==> config.mk <==
export PLATFORM = ihp-sg13g2
export DESIGN_NAME = tdc_pulse_generator_flat
export DESIGN_NICKNAME = d
export VERILOG_FILES = /design/src/rtl/tdc_pulse_generator_pkg.sv /design/src/rtl/tdc_pulse_generator_if.sv /design/src/rtl/tdc_pulse_generator_tap.sv /design/src/rtl/tdc_pulse_generator.sv /design/src/flat_wrapper.sv
export SDC_FILE = /design/constraint.sdc
export NUM_CORES = 1
export LEC_CHECK = 0
export ABC_CLOCK_PERIOD_IN_PS = 5100
export BUFFER_PORTS_ARGS = -buffer_cell sg13g2_buf_1
export CAP_MARGIN = 10
export CORE_ASPECT_RATIO = 2
export CORE_MARGIN = 22
export CORE_UTILIZATION = 48
export CTS_CLUSTER_SIZE = 5
export DETAILED_ROUTE_END_ITERATION = 10
export HOLD_SLACK_MARGIN = 0.12
export PLACE_DENSITY_LB_ADDON = 0.2
export SYNTH_ARGS = -nofsm -noshare
export SYNTH_HDL_FRONTEND = slang
export SYNTH_HIERARCHICAL = 1
export SYNTH_SLANG_ARGS = --single-unit
==> constraint.sdc <==
create_clock -name sampling_clk -period 5.1 [get_ports sampling_clk]
set_input_delay 1.02 -clock sampling_clk [delete_from_list [all_inputs] [get_ports sampling_clk]]
set_output_delay 1.02 -clock sampling_clk [all_outputs]
set_load 0.1 [all_outputs]
==> src/rtl/tdc_pulse_generator_pkg.sv <==
// Shared TDC constants: fine-chain length (matches the TDC's own chain so
// fine bins line up) and the pulse generator's state encoding.
package tdc_pkg;

  localparam int CHAIN_LEN = 143;

  typedef logic [1:0] state_t;

  localparam logic [1:0] S_IDLE = 2'd0;
  localparam logic [1:0] S_RUN  = 2'd1;
  localparam logic [1:0] S_GAP  = 2'd2;
  localparam logic [1:0] S_DONE = 2'd3;

endpackage

==> src/rtl/tdc_pulse_generator_if.sv <==
// Request/config bus and pulse outputs of the self-test pulse generator.
interface tdc_pulse_generator_if #(
  parameter int COARSE_W = 32,
  parameter int FINE_W   = 8
);
  logic                go;
  logic [COARSE_W-1:0] coarse_delay;
  logic [FINE_W-1:0]   fine_delay;
  logic [7:0]          burst_count;
  logic [15:0]         gap_cycles;
  logic                start_signal;
  logic                stop_signal;
  logic                busy;
  logic                done;
  logic [7:0]          pairs_sent;

  modport master (
    output go, coarse_delay, fine_delay, burst_count, gap_cycles,
    input  start_signal, stop_signal, busy, done, pairs_sent
  );

  modport slave (
    input  go, coarse_delay, fine_delay, burst_count, gap_cycles,
    output start_signal, stop_signal, busy, done, pairs_sent
  );
endinterface

==> src/rtl/tdc_pulse_generator_tap.sv <==
// Inverter-pair delay chain mirroring the TDC chain, with a tap mux.
// Tap 0 is the input itself; tap i sits after i inverter pairs.
module tdc_tap_delay_line #(
  parameter int CHAIN_LEN = 143,
  parameter int FINE_W    = 8
) (
  input  logic              in,
  input  logic [FINE_W-1:0] sel,
  output logic              out
);

  (* keep = "true", dont_touch = "true" *) logic [CHAIN_LEN-1:0] tap;
  (* keep = "true", dont_touch = "true" *) logic [CHAIN_LEN-1:1] mid;

  assign tap[0] = in;

  for (genvar i = 1; i < CHAIN_LEN; i++) begin : g_pair
    assign mid[i] = ~tap[i-1];
    assign tap[i] = ~mid[i];
  end

  // sel is clamped upstream and only changes while the stop path is idle
  assign out = tap[sel];

endmodule

==> src/rtl/tdc_pulse_generator.sv <==
// Start/stop pulse-pair generator for TDC self-test: FSM, coarse counter,
// registered outputs, and a fine tap chain on the stop path.
module tdc_pulse_generator
  import tdc_pkg::*;
#(
  parameter int COARSE_W = 32,
  parameter int FINE_W   = 8,
  parameter int PULSE_W  = 4
) (
  input  logic                  sampling_clk,
  input  logic                  reset_internal_logic,
  tdc_pulse_generator_if.slave  bus
);

  localparam int TW = COARSE_W + 1;
  localparam logic [FINE_W-1:0] FINE_MAX = FINE_W'(CHAIN_LEN - 1);

  state_t              state_q, state_d;
  logic [TW-1:0]       t_q, t_d;
  logic [15:0]         gap_q, gap_d;
  logic [COARSE_W-1:0] coarse_q, coarse_d;
  logic [FINE_W-1:0]   fine_q, fine_d;
  logic [7:0]          burst_q, burst_d;
  logic [7:0]          pairs_q, pairs_d;
  logic                start_q, stop_raw_q, busy_q, done_q;

  logic [TW-1:0] stop_lo, stop_hi, last_t;
  logic          in_run, pair_end, last_pair, gap_end;

  // t is one bit wider than coarse so the end-of-pair point never wraps
  assign stop_lo   = {1'b0, coarse_q};
  assign stop_hi   = stop_lo + TW'(PULSE_W);
  assign last_t    = stop_hi - TW'(1);
  assign in_run    = (state_q == S_RUN);
  assign pair_end  = in_run && (t_q == last_t);
  assign last_pair = ({1'b0, pairs_q} + 9'd1) >= {1'b0, burst_q};
  assign gap_end   = ({1'b0, gap_q} + 17'd1) >= {1'b0, bus.gap_cycles};

  always_comb begin
    state_d  = state_q;
    t_d      = t_q;
    gap_d    = gap_q;
    coarse_d = coarse_q;
    fine_d   = fine_q;
    burst_d  = burst_q;
    pairs_d  = pairs_q;
    case (state_q)
      S_IDLE: begin
        // busy_q still high means done is showing; that go is dropped
        if (bus.go && !busy_q) begin
          coarse_d = bus.coarse_delay;
          fine_d   = (bus.fine_delay > FINE_MAX) ? FINE_MAX : bus.fine_delay;
          burst_d  = (bus.burst_count == 8'd0) ? 8'd1 : bus.burst_count;
          pairs_d  = 8'd0;
          t_d      = '0;
          state_d  = S_RUN;
        end
      end
      S_RUN: begin
        t_d = t_q + TW'(1);
        if (pair_end) begin
          pairs_d = (pairs_q == 8'hFF) ? pairs_q : pairs_q + 8'd1;
          t_d     = '0;
          if (last_pair) begin
            state_d = S_DONE;
          end else if (bus.gap_cycles != 16'd0) begin
            gap_d   = 16'd0;
            state_d = S_GAP;
          end
        end
      end
      S_GAP: begin
        if (gap_end) begin
          t_d     = '0;
          state_d = S_RUN;
        end else begin
          gap_d = gap_q + 16'd1;
        end
      end
      default: state_d = S_IDLE;
    endcase
  end

  always_ff @(posedge sampling_clk or negedge reset_internal_logic) begin
    if (!reset_internal_logic) begin
      state_q    <= S_IDLE;
      t_q        <= '0;
      gap_q      <= '0;
      coarse_q   <= '0;
      fine_q     <= '0;
      burst_q    <= 8'd1;
      pairs_q    <= '0;
      start_q    <= 1'b0;
      stop_raw_q <= 1'b0;
      busy_q     <= 1'b0;
      done_q     <= 1'b0;
    end else begin
      state_q    <= state_d;
      t_q        <= t_d;
      gap_q      <= gap_d;
      coarse_q   <= coarse_d;
      fine_q     <= fine_d;
      burst_q    <= burst_d;
      pairs_q    <= pairs_d;
      start_q    <= in_run && (t_q < TW'(PULSE_W));
      stop_raw_q <= in_run && (t_q >= stop_lo) && (t_q < stop_hi);
      busy_q     <= (state_q != S_IDLE);
      done_q     <= (state_q == S_DONE);
    end
  end

  tdc_tap_delay_line #(
    .CHAIN_LEN (CHAIN_LEN),
    .FINE_W    (FINE_W)
  ) u_line (
    .in  (stop_raw_q),
    .sel (fine_q),
    .out (bus.stop_signal)
  );

  assign bus.start_signal = start_q;
  assign bus.busy         = busy_q;
  assign bus.done         = done_q;
  assign bus.pairs_sent   = pairs_q;

endmodule

==> src/flat_wrapper.sv <==
// flat-port wrapper written by rule: the top's interface ports become plain ports
module tdc_pulse_generator_flat import tdc_pkg::*;
#(
  parameter int COARSE_W = 32,
  parameter int FINE_W   = 8,
  parameter int PULSE_W  = 4
)
  (sampling_clk, reset_internal_logic, bus_go, bus_coarse_delay, bus_fine_delay, bus_burst_count, bus_gap_cycles, bus_start_signal, bus_stop_signal, bus_busy, bus_done, bus_pairs_sent);
  tdc_pulse_generator_if #(.COARSE_W(COARSE_W), .FINE_W(FINE_W)) bus_i ();
  input  logic sampling_clk;
  input  logic reset_internal_logic;
  input wire logic [$bits(bus_i.go)-1:0] bus_go;
  input wire logic [$bits(bus_i.coarse_delay)-1:0] bus_coarse_delay;
  input wire logic [$bits(bus_i.fine_delay)-1:0] bus_fine_delay;
  input wire logic [$bits(bus_i.burst_count)-1:0] bus_burst_count;
  input wire logic [$bits(bus_i.gap_cycles)-1:0] bus_gap_cycles;
  output wire logic [$bits(bus_i.start_signal)-1:0] bus_start_signal;
  output wire logic [$bits(bus_i.stop_signal)-1:0] bus_stop_signal;
  output wire logic [$bits(bus_i.busy)-1:0] bus_busy;
  output wire logic [$bits(bus_i.done)-1:0] bus_done;
  output wire logic [$bits(bus_i.pairs_sent)-1:0] bus_pairs_sent;
  assign bus_i.go = bus_go;
  assign bus_i.coarse_delay = bus_coarse_delay;
  assign bus_i.fine_delay = bus_fine_delay;
  assign bus_i.burst_count = bus_burst_count;
  assign bus_i.gap_cycles = bus_gap_cycles;
  assign bus_start_signal = bus_i.start_signal;
  assign bus_stop_signal = bus_i.stop_signal;
  assign bus_busy = bus_i.busy;
  assign bus_done = bus_i.done;
  assign bus_pairs_sent = bus_i.pairs_sent;
  tdc_pulse_generator #(.COARSE_W(COARSE_W), .FINE_W(FINE_W), .PULSE_W(PULSE_W)) u_core (.sampling_clk(sampling_clk), .reset_internal_logic(reset_internal_logic), .bus(bus_i));
endmodule
# After elaboration in Yosys (flattened, before gate mapping)
# Index checks and enable logic that the tools add are counted.
[word_totals] input_bits=67 wordCells=80 out_inout_bits=12 reg_bits=111
[classes] n_reduce_logical=18 magnitude_cmp=7 n_mux=23 add_sub_neg=7 n_eq_ne=13 bitwise=1
[ops] op="33-bit 2-to-1 mux" n=3
[ops] op="33-bit one-hot mux with 3 select lines" n=1
[ops] op="16-bit 2-to-1 mux" n=4
[ops] op="8-bit 2-to-1 mux" n=5
[ops] op="32-bit by 3-bit adder with 33-bit output, second input constant" n=1
[ops] op="33-bit by 1-bit adder with 33-bit output, second input constant" n=1
[ops] op="33-bit == test" n=1
[ops] op="33-bit by 32-bit >= comparator with 1-bit output" n=1
[ops] op="33-bit by 3-bit less-than comparator with 1-bit output, second input constant" n=1
[ops] op="33-bit less-than comparator" n=1
[ops] op="33-bit by 1-bit subtractor with 33-bit output, second input constant" n=1
[ops] op="16-bit one-hot mux with 2 select lines" n=1
[ops] op="16-bit by 1-bit adder with 17-bit output, second input constant" n=1
[ops] op="17-bit by 16-bit >= comparator with 1-bit output" n=1
[ops] op="16-bit by 1-bit adder with 16-bit output, second input constant" n=1
[ops] op="8-bit one-hot mux with 2 select lines" n=1
[ops] op="16-bit nonzero test" n=1
[ops] op="2-bit 2-to-1 mux" n=5
[ops] op="2-bit != test, second input constant" n=5
[ops] op="8-bit by 1-bit adder with 9-bit output, second input constant" n=1
[ops] op="9-bit by 8-bit >= comparator with 1-bit output" n=1
[ops] op="8-bit by 9-bit less-than comparator with 1-bit output, second input constant" n=1
[ops] op="8-bit by 1-bit adder with 8-bit output, second input constant" n=1
[ops] op="1-bit binary-select mux with 8-bit select" n=1
[ops] op="other kinds (19)" n=28

# Longest topological paths before layout
# Gate-level depths: netlist of the first run.
[depth] depth_word=6 depth_mapped=16 mapped_depth_nobuf=10

# Hierarchy
# Netlist of the first run, hierarchy kept.
[by_module_without_submodules] module="tdc_pulse_generator" area_per_inst_um2=18156.8 instances=1 cells_each=1445 seq_area_each_um2=5437.8
[by_module_without_submodules] module="tdc_tap_delay_line" area_per_inst_um2=2115.6 instances=1 cells_each=289 seq_area_each_um2=0.0

# Worst setup path before layout of the first run
# Ideal clock, no wire load.
[synth_path] path_type="reg2out" start="reg u_core.stop_raw_q" end="out bus_stop_signal" arrival_time_ns=3.310 slack_ns=0.770 path_buffers=0 path_stages_with_launch=3 path_cell_list="dfrbpq_1 -> inv_1 -> a21oi_2"
[synth_between] elab_chain_len=2
[synth_rtl] element="start, declared" line="tdc_pulse_generator.sv:25" source="logic start_q, stop_raw_q, busy_q, done_q;"
[synth_rtl] element="start signal, assigned" line="tdc_pulse_generator.sv:106" source="stop_raw_q <= in_run && (t_q >= stop_lo) && (t_q < stop_hi);"
[synth_rtl] element="1-bit binary-select mux with 8-bit select" line="tdc_pulse_generator_tap.sv:23" source="assign out = tap[sel];"
[synth_rtl] element="1-bit 2-to-1 mux (implied by the code)" line="tdc_pulse_generator_tap.sv:23"
[synth_rtl] element="end, declared" line="flat_wrapper.sv:18" source="output wire logic [$bits(bus_i.stop_signal)-1:0] bus_stop_signal;"
# No other way between the ends. The select of a mux whose other input is x is not followed.

# Final worst setup path of the first run
[layout_path] start="reg u_core.coarse_q[5]" end="reg u_core.t_q[2]"
[layout_between] elab_chain_len=6
[layout_rtl] element="start, declared" line="tdc_pulse_generator.sv:21" source="logic [COARSE_W-1:0] coarse_q, coarse_d;"
[layout_rtl] element="start signal, assigned" line="tdc_pulse_generator.sv:101" source="coarse_q <= coarse_d;"
[layout_rtl] element="32-bit by 3-bit adder with 33-bit output" line="tdc_pulse_generator.sv:32" source="assign stop_hi = stop_lo + TW'(PULSE_W);"
[layout_rtl] element="33-bit by 1-bit subtractor with 33-bit output" line="tdc_pulse_generator.sv:33" source="assign last_t = stop_hi - TW'(1);"
[layout_rtl] element="33-bit == test" line="tdc_pulse_generator.sv:35" source="assign pair_end = in_run && (t_q == last_t);"
[layout_rtl] element="1-bit logical AND" line="tdc_pulse_generator.sv:35"
[layout_rtl] element="33-bit 2-to-1 mux" line="tdc_pulse_generator.sv:61" source="if (pair_end) begin"
[layout_rtl] element="33-bit one-hot mux with 3 select lines" line="tdc_pulse_generator.sv:47" source="case (state_q)"
[layout_rtl] element="end signal, assigned" line="tdc_pulse_generator.sv:99" source="t_q <= t_d;"
[layout_rtl] element="end, declared" line="tdc_pulse_generator.sv:19" source="logic [TW-1:0] t_q, t_d;"
# No other way between the ends.
# A chain may end at the register's enable or synchronous reset.

==> flow_metrics.tcl, run 1 <==
set metrics [dict create \
    cp-start-kind "flip-flop" \
    drv_fanout 1 \
    taps 0 \
    routed_via_density 7.48 \
    cts_hold_buf 0 \
    fmax_mhz 301 \
    reg2regPathDepth 15 \
    r2r_slack_ps 1780 \
    timing.setup.tns_ps 0 \
    fp.dieW_um 182 \
    grt_pass1_vias 10000 \
    root_buffer "buf_8" \
    final_cells 1512 \
    failed_checks "max-fanout violations" \
    path_cells "buf_1 > and4_1 > buf_1 > and4_1 > nand4_1 > o21ai_1 > nand4_1 > or3_1 > nor4_2 > nor2_1 > buf_1 > buf_1 > buf_1 > a21o_1 > a21o_1" \
    rsz0062_at_grt "false" \
    period_share_pct 65.0 \
    multi_input_area_um2 10900 \
    reg2reg_from "u_core/coarse_q[5]" \
    start_util_pct 48.7 \
    ff_latch_area_um2 5440 \
    num_rows 72 \
    drt_iter0_markers 997 \
    area_growth_pct 4.37 \
    cts_sinks 111 \
    finalMaxSlewViolations 0 \
    cts_setup_buffers 0 \
    leakagePower_nw 1200 \
    dp_hpwl_mm 38.2 \
    hp-start "u_core/fine_q[3]" \
    synthCells 1450 \
    reg2reg_to "u_core/t_q[2]" \
    vias 11300 \
    layout_min_cycle_time_ps 3320 \
    dieArea_um2 58100 \
    syn_area_um2 18200 \
    fin_skew_ps 8.61 \
    holdPathStages 2 \
    postRouteAntennaNets 0 \
    routed_wl_mm 46.3 \
    nets 1580 \
    place_congestion 0.569 \
    nFillCells 2364 \
    grt_overflow 0 \
    cts_tree "built" \
    fin_util_pct 50.9 \
    setup_viol 0 \
    clkTransAtPathRegs_ps 30 \
    outcome "finished, violations left" \
    clock_latency_ps 310 \
    grt_max_degree 17 \
    route.detailed.drc 0 \
    antenna_found_initial 0 \
    power_density_nw_per_um2 108 \
    drive_gt1_share_pct 1.85 \
    grt_pass1_wl_mm 70.1 \
    cp.arrival_ps 3510 \
    cp-end-kind "flip-flop" \
    cts_max_path_buffers 2 \
    io_pins 79 \
    portBuffers 78 \
    path_common_cell "buf_1" \
    finalHoldViolCount 0 \
    hold_path_end "u_core/fine_q[3]" \
    fp.dieH_um 319 \
    synth_fp_nets 1517 \
    wl_per_cell_um 30.6 \
    diodes 0 \
    drv_cap 0 \
    critPathRequiredTime_ps 5290 \
    worst-path-buf-inv 5 \
    max_stage_delay_ps 370 \
    cts_resized 0 \
    hold_class "flip-flop to flip-flop" \
    postSynthAreaPerCell_um2 12.6 \
    slew_headroom_pct 81.8 \
    criticalPathCategory "flip-flop to flip-flop" \
    yosys_warnings 13 \
    slowest_stage "nor4_2" \
    cp_top_family "simple AND/OR/NAND/NOR gates" \
    max-vdd-ir-drop_mv 2.93 \
    finalPower_w 0.00206 \
    drtPass1Iterations 5 \
    track_usage_pct 10.7 \
    tightest_slew_ps 456 \
    h-tree-depth 4 \
    crit_fanout 8 \
    numCtsBuffers 17 \
    core_area_um2 37400 \
    place_inst 1494 \
]
cell usage in the layout, fill, tap and decap left out:
| cell | n |
|---|---|
| buf_1 | 193 |
| o21ai_1 | 146 |
| nand2_1 | 135 |
| nor2_1 | 113 |
| dfrbpq_1 | 111 |
| a21oi_1 | 101 |
| inv_1 | 87 |
| nand3_1 | 73 |
| nand4_1 | 56 |
| nand2b_1 | 55 |
| nor3_1 | 51 |
| a22oi_1 | 45 |
| a21o_1 | 40 |
| and2_1 | 39 |
| nor4_1 | 38 |
| mux2_1 | 34 |
| nor2b_1 | 34 |
| a221oi_1 | 30 |
| and4_1 | 18 |
| or2_1 | 17 |
| buf_16 | 16 |
| xnor2_1 | 16 |
| and3_1 | 15 |
| xor2_1 | 12 |
| nand3b_1 | 11 |
| or3_1 | 7 |
| or4_1 | 6 |
| nor4_2 | 4 |
| nor2_2 | 2 |
| nor3_2 | 2 |
| buf_8 | 1 |
| mux4_1 | 1 |
| nand2_2 | 1 |
| nand2b_2 | 1 |
| a21oi_2 | 1 |
tightest hold or removal path, cell delays in order, from the launching register on:
cell and delay [ps]:
dfrbpq_1 170, inv_1 30, a22oi_1 60
state kept, by name, summed over array words and instances (netlist names), 2 cells and up:
signal / cells
u_core/coarse_q: 32
u_core/burst_q: 8
u_core/state_q: 2
u_core/gap_q: 16
u_core/t_q: 33
u_core/fine_q: 8
u_core/bus.pairs_sent: 8
per-layer routing:
layer | share of wire [%] | routed length (µm) | track usage, % | up-vias
Metal1 | - | - | - | 5319
Metal2 | 53 | 24500 | 30.9 | 5222
Metal3 | 34 | 15500 | 12.3 | 762
Metal4 | 13 | 6240 | 2.02 | 4
Metal5 | 0.019 | 9 | 0 | -
layout make-up:
class | instances | share of cell area [%]
sequential | 111 | 28.6
inverter | 86 | 2.46
clock buffer | 17 | 3.94
multi-input combinational | 1104 | 57.6
clock inverter | 1 | 0.0286
timing repair buffer | 193 | 7.37
where the power goes:
part | switching (W) | internal [W]
Sequential | 0.0000143 | 0.00114
Clock | 0.000261 | 0.000471
Combinational | 0.000104 | 0.0000612
per-stage QoR:
| step | area (µm²) | worst slack [ps] | hold WS (ps) |
|---|---|---|---|
| CTS | 19000 | 1850 | 299 |
| global route | 19000 | 1540 | 321 |
| finish | 19000 | 1780 | 297 |
| floorplan | 18200 | 2580 | 271 |
| detailed placement | 18300 | 1830 | 289 |
| global placement | 18300 | 1840 | 285 |
worst max path at each step:
stage                       start               to  slack, ps  depth (start not counted)
3_5_place_dp    bus_gap_cycles[2]    u_core/t_q[2]       1830                         14
3_3_place_gp    bus_gap_cycles[2]    u_core/t_q[2]       1840                         14
2_1_floorplan   bus_gap_cycles[2]  u_core/gap_q[0]       2580                         13
5_1_grt        u_core/coarse_q[5]    u_core/t_q[2]       1540                         14
4_1_cts        u_core/coarse_q[5]    u_core/t_q[2]       1850                         14
6_report       u_core/coarse_q[5]    u_core/t_q[2]       1780                         15
Note: power is estimated with default switching activity, not from simulation.
==> run 2: changes to the inputs <==
--- a/config.mk
+++ b/config.mk
@@ -5,7 +5,7 @@
 export SDC_FILE = /design/constraint.sdc
 export NUM_CORES = 1
 export LEC_CHECK = 0
-export ABC_CLOCK_PERIOD_IN_PS = 5100
+export ABC_CLOCK_PERIOD_IN_PS = 3200
 export BUFFER_PORTS_ARGS = -buffer_cell sg13g2_buf_1
 export CAP_MARGIN = 10
 export CORE_ASPECT_RATIO = 2
==> constraint.sdc (replaced) <==
create_clock -name sampling_clk -period 3.2 [get_ports sampling_clk]
set_input_delay 0.64 -clock sampling_clk [delete_from_list [all_inputs] [get_ports sampling_clk]]
set_output_delay 0.64 -clock sampling_clk [all_outputs]
set_load 0.1 [all_outputs]
==> flow_metrics.tcl, run 2 (same netlist as run 1, synthesis figures left out) <==
set metrics [dict create \
    outcome "finished, violations left" \
    failed_checks "max-fanout violations" \
    cts_resized 0 \
    cp-start-kind "flip-flop" \
    critPathLaunch "u_core/coarse_q[5]" \
    core_area_um2 37400 \
    drv_fanout 1 \
    power_density_nw_per_um2 172 \
    fp.dieH_um 319 \
    layout.cells.most_common "buf_1" \
    place_inst 1507 \
    finalMaxSlewViolations 0 \
    postRouteAntennaNets 0 \
    criticalPathCategory "flip-flop to flip-flop" \
    hp-start "u_core/fine_q[4]" \
    path_cells "buf_1 > and4_1 > buf_1 > nand4_1 > nor2_1 > nand4_1 > nand4_1 > inv_1 > nor4_2 > nor2_1 > buf_1 > buf_1 > a21oi_1 > o21ai_1" \
    reg2reg_from "u_core/coarse_q[5]" \
    dieArea_um2 58100 \
    regMostFlops "u_core/t_q" \
    drive_gt1_share_pct 2.03 \
    num_rows 72 \
    path_common_cell "buf_1" \
    cts_tree "built" \
    antenna_found_initial 0 \
    finalHoldViolCount 0 \
    dp_hpwl_mm 38.1 \
    nFillCells 2353 \
    period_share_pct 86.9 \
    root_buffer "buf_8" \
    numCtsBuffers 17 \
    place_congestion 0.583 \
    start_util_pct 48.7 \
    routed_via_density 7.39 \
    cts_sinks 111 \
    clock_latency_ps 310 \
    routed_wl_mm 46.5 \
    cts_hold_buf 0 \
    taps 0 \
    max-vdd-ir-drop_mv 5.70 \
    cts_max_path_buffers 2 \
    drv_cap 0 \
    io_pins 79 \
    grt_max_degree 17 \
    drtPass1Iterations 5 \
    nets 1593 \
    portBuffers 78 \
    crit_fanout 8 \
    grt_pass1_vias 9810 \
    drt_iter0_markers 959 \
    setup_viol 0 \
    fmax_mhz 360 \
    tightest_slew_ps 445 \
    clkTransAtPathRegs_ps 30 \
    wl_per_cell_um 30.5 \
    slowest_stage "nand4_1" \
    final_cells 1525 \
    rsz0062_at_grt "false" \
    biggestRegsByFlops "u_core/t_q x33, u_core/coarse_q x32, u_core/gap_q x16" \
    diodes 0 \
    grt_overflow 0 \
    cp.arrival_ps 2970 \
    fp.dieW_um 182 \
    area_growth_pct 4.95 \
    grt_pass1_wl_mm 70.0 \
    slew_headroom_pct 82.3 \
    vias 11300 \
    fin_skew_ps 7.31 \
    r2r_slack_ps 420 \
    critPathRequiredTime_ps 3390 \
    route.detailed.drc 0 \
    h-tree-depth 4 \
    leakagePower_nw 1190 \
    final_cell_mix "buf_1, o21ai_1, nand2_1" \
    layout_min_cycle_time_ps 2780 \
    timing.setup.tns_ps 0 \
    cts_setup_buffers 0 \
    max_stage_delay_ps 330 \
    largest_register_ffs 33 \
    hold_class "flip-flop to flip-flop" \
    cp-end-kind "flip-flop" \
    track_usage_pct 10.7 \
]
[run 2: cell types whose count changed in the layout (fill, tap and decap cells not counted), sizes merged]
cell | before | now
buf | 210 | 223
[run 2: path summary, 6_finish.rpt]
| check | endpoint | cells past startpoint |
|---|---|---|
| worst max-delay path | u_core/t_q[28] | 14 |
| worst min-delay path | u_core/fine_q[4] | 2 |
| worst max register to register | u_core/t_q[28] | 14 |
| worst min register to register | u_core/fine_q[4] | 2 |
| max in group asynchronous | u_core/coarse_q[13] | 4 |
| min in group asynchronous | u_core/t_q[6] | 2 |
[run 2: layout make-up]
| type | instances | area (µm²) | share of cell area (%) |
|---|---|---|---|
| Clock buffer | 17 | 749 | 3.92 |
| Timing Repair Buffer | 206 | 1510 | 7.88 |
| Multi-Input combinational cell | 1104 | 10900 | 57.3 |
| Inverter | 86 | 468 | 2.45 |
| Clock inverter | 1 | 5.44 | 0.0285 |
| Sequential cell | 111 | 5440 | 28.4 |
[run 2: power by group]
part	internal, W	total (W)	switching (W)
combinational	0.0000981	0.000261	0.000163
sequential	0.00182	0.00185	0.0000241
clock	0.000752	0.00117	0.000420
[run 2: worst max-delay path: cells and delay by family (launching register included)]
kind            cells  cell delay [ps]
compound gates      2              160
buf+inv             5              770
flops               1              180
simple gates        7             1550
[run 2: stage by stage]
stage	setup WS (ps)	utilization [%]	hold WS [ps]	instance area, µm²	power [W]
2_1_floorplan	914	-	271	18200	0.00203
3_3_place_gp	479	49.1	284	18400	0.00212
3_5_place_dp	462	49.1	291	18400	0.00212
4_1_cts	428	51.2	302	19100	0.00330
5_1_grt	141	51.2	314	19100	0.00339
6_report	421	51.2	299	19100	0.00328
[run 2: per-layer routing]
| layer | global-route usage, % | routed length [µm] | up-vias |
|---|---|---|---|
| Metal1 | - | - | 5349 |
| Metal2 | 30.9 | 24500 | 5222 |
| Metal3 | 12.2 | 15800 | 694 |
| Metal4 | 2.08 | 6140 | 12 |
| Metal5 | 0 | 20 | - |
==> run 3: changes to the inputs <==
--- a/config.mk
+++ b/config.mk
@@ -17,5 +17,4 @@
 export PLACE_DENSITY_LB_ADDON = 0.2
 export SYNTH_ARGS = -nofsm -noshare
 export SYNTH_HDL_FRONTEND = slang
-export SYNTH_HIERARCHICAL = 1
 export SYNTH_SLANG_ARGS = --single-unit
==> flow_metrics.tcl, run 3 <==
set metrics [dict create \
    syn_area_um2 17400 \
    crit_fanout 8 \
    layout.cells.most_common "buf_1" \
    leakagePower_nw 1170 \
    hp-start "u_core.fine_q[5]" \
    fp.dieH_um 313 \
    switching_share_pct 31.7 \
    final_cells 1388 \
    p_int_w 0.00378 \
    tightest_slew_ps 446 \
    fmax_mhz 351 \
    root_buffer "buf_8" \
    cts_tree "built" \
    grt_pass1_vias 8951 \
    diodes 0 \
    largest_register_ffs 33 \
    reg2reg_from "u_core.coarse_q[8]" \
    power_density_nw_per_um2 302 \
    area_growth_pct 5.04 \
    synth_fp_nets 1374 \
    place_congestion 0.571 \
    yosys_warnings 9 \
    start_util_pct 48.3 \
    holdWs_ps 283 \
    p_seq_share_pct 46.0 \
    outcome "finished, violations left" \
    failed_checks "max-fanout violations" \
    route.detailed.drc 0 \
    cp-end-kind "flip-flop" \
    taps 0 \
    antenna_found_initial 0 \
    grt_overflow 0 \
    numCtsBuffers 17 \
    grt_pass1_wl_mm 63.1 \
    finalMaxSlewViolations 0 \
    power_frac_comb_pct 32.9 \
    drtPass1Iterations 5 \
    pre_cts_ws_ps 271 \
    cts_max_path_buffers 2 \
    reg2regPathDepth 13 \
    drv_fanout 1 \
    cp-start-kind "flip-flop" \
    track_usage_pct 10.1 \
    grt_max_degree 17 \
    cts_sinks 111 \
    slew_headroom_pct 82.2 \
    synthCells 1307 \
    regMostFlops "u_core.t_q" \
    drt_iter0_markers 914 \
    place_inst 1367 \
    drive_gt1_share_pct 2.45 \
    fin_ws_ps 351 \
    timing.setup.tns_ps 0 \
    postRouteAntennaNets 0 \
    dieArea_um2 56000 \
    layout_min_cycle_time_ps 2850 \
    cts_hold_buf 0 \
    crit_end "u_core.gap_q[13]" \
    h-tree-depth 4 \
    vias 9809 \
    critPathLaunch "u_core.coarse_q[8]" \
    rsz0062_at_grt "false" \
    nets 1456 \
    p_sw_w 0.00175 \
    r2r_slack_ps 350 \
    dp_hpwl_mm 34.2 \
    hold_class "flip-flop to flip-flop" \
    nFillCells 2226 \
    num_rows 71 \
    biggestRegsByFlops "u_core.t_q x33, u_core.coarse_q x32, u_core.gap_q x16" \
    final_cell_mix "buf_1, o21ai_1, nor2_1" \
    io_pins 79 \
    postSynthAreaPerCell_um2 13.3 \
    period_share_pct 89.0 \
    fp.dieW_um 179 \
    cp.arrival_ps 3040 \
    max-vdd-ir-drop_mv 3.56 \
    wl_metal2_mm 22.7 \
    wl_metal3_mm 14.1 \
    drv_cap 0 \
    critPathRequiredTime_ps 3390 \
    core_area_um2 36100 \
    portBuffers 78 \
    routed_via_density 7.07 \
    reg2reg_to "u_core.gap_q[13]" \
    clkTransAtPathRegs_ps 30 \
    routed_wl_mm 41.5 \
    clock_latency_ps 310 \
    clockPowerShare_pct 21.1 \
    fin_util_pct 50.7 \
    fin_skew_ps 7.40 \
    setup_viol 0 \
    wl_metal4_mm 4.68 \
    criticalPathCategory "flip-flop to flip-flop" \
    wl_per_cell_um 29.9 \
    finalHoldViolCount 0 \
]
run 3: changes by cell type in the layout (fill, tap and decap cells not counted), sizes merged, moves of 10 or more:
cell / delta
inv: -20
a21oi: -30
o21ai: -29
nand4: -11
and2: -10
xnor2: +32
nand3: -19
mux2: +18
nand2: -49
a22oi: -19
run 3: cell type report:
type / instances / area, µm² / area share [%]
flip-flops and latches: 111 / 5440 / 29.7
inverters: 66 / 359 / 1.96
multi-input cells: 993 / 10300 / 56.1
repair buffers: 200 / 1480 / 8.07
clock buffers: 17 / 749 / 4.10
clock inverters: 1 / 5.44 / 0.0297
run 3: worst max-delay path, cell delays in order (launching register included):
cell and delay, ps:
dfrbpq_1 240, nand3_1 310, nor2_2 220, and4_1 330, nand3_1 200, a22oi_1 130, and4_1 190, nand4_1 180
buf_1 180, or4_1 180, nand3_1 140, buf_1 210, o21ai_1 90, a21o_1 130
run 3: power by group through the flow:
stage | clock network [W] | registers [W] | logic [W]
after detailed placement | 0 | 0.00256 | 0.00179
final | 0.00117 | 0.00254 | 0.00182
after global routing | 0.00124 | 0.00259 | 0.00200
after global placement | 0 | 0.00256 | 0.00179
after CTS | 0.00118 | 0.00254 | 0.00180
after floorplan | 0 | 0.00245 | 0.00148
run 3: worst min-delay path by stage:
| stage | end | slack [ps] | depth (start not counted) |
|---|---|---|---|
| after global placement | u_core.fine_q[5] | 280 | 2 |
| after global routing | u_core.fine_q[5] | 300 | 2 |
| after detailed placement | u_core.fine_q[6] | 280 | 2 |
| after floorplan | u_core.fine_q[5] | 260 | 2 |
| after CTS | u_core.fine_q[5] | 290 | 2 |
| final | u_core.fine_q[5] | 280 | 2 |
run 3: through the flow:
step	power, W	instance area, µm²
CTS	0.00553	18300
floorplan	0.00392	17400
finish	0.00553	18300
detailed placement	0.00436	17500
global route	0.00582	18300
global placement	0.00434	17500
run 3: metal layers:
metal / up-vias / global-route usage (%) / part of all wire [%]
Metal5: - / 0 / 0.046
Metal4: 8 / 1.40 / 11
Metal3: 523 / 11.7 / 34
Metal2: 4477 / 29.3 / 55
Metal1: 4801 / - / -
run 3: timing repair:
item	in CTS	in global routing
endpoints found under the hold margin	0	0
gates resized for setup	0	1
setup buffers	0	3
endpoints found under the setup margin	0	19
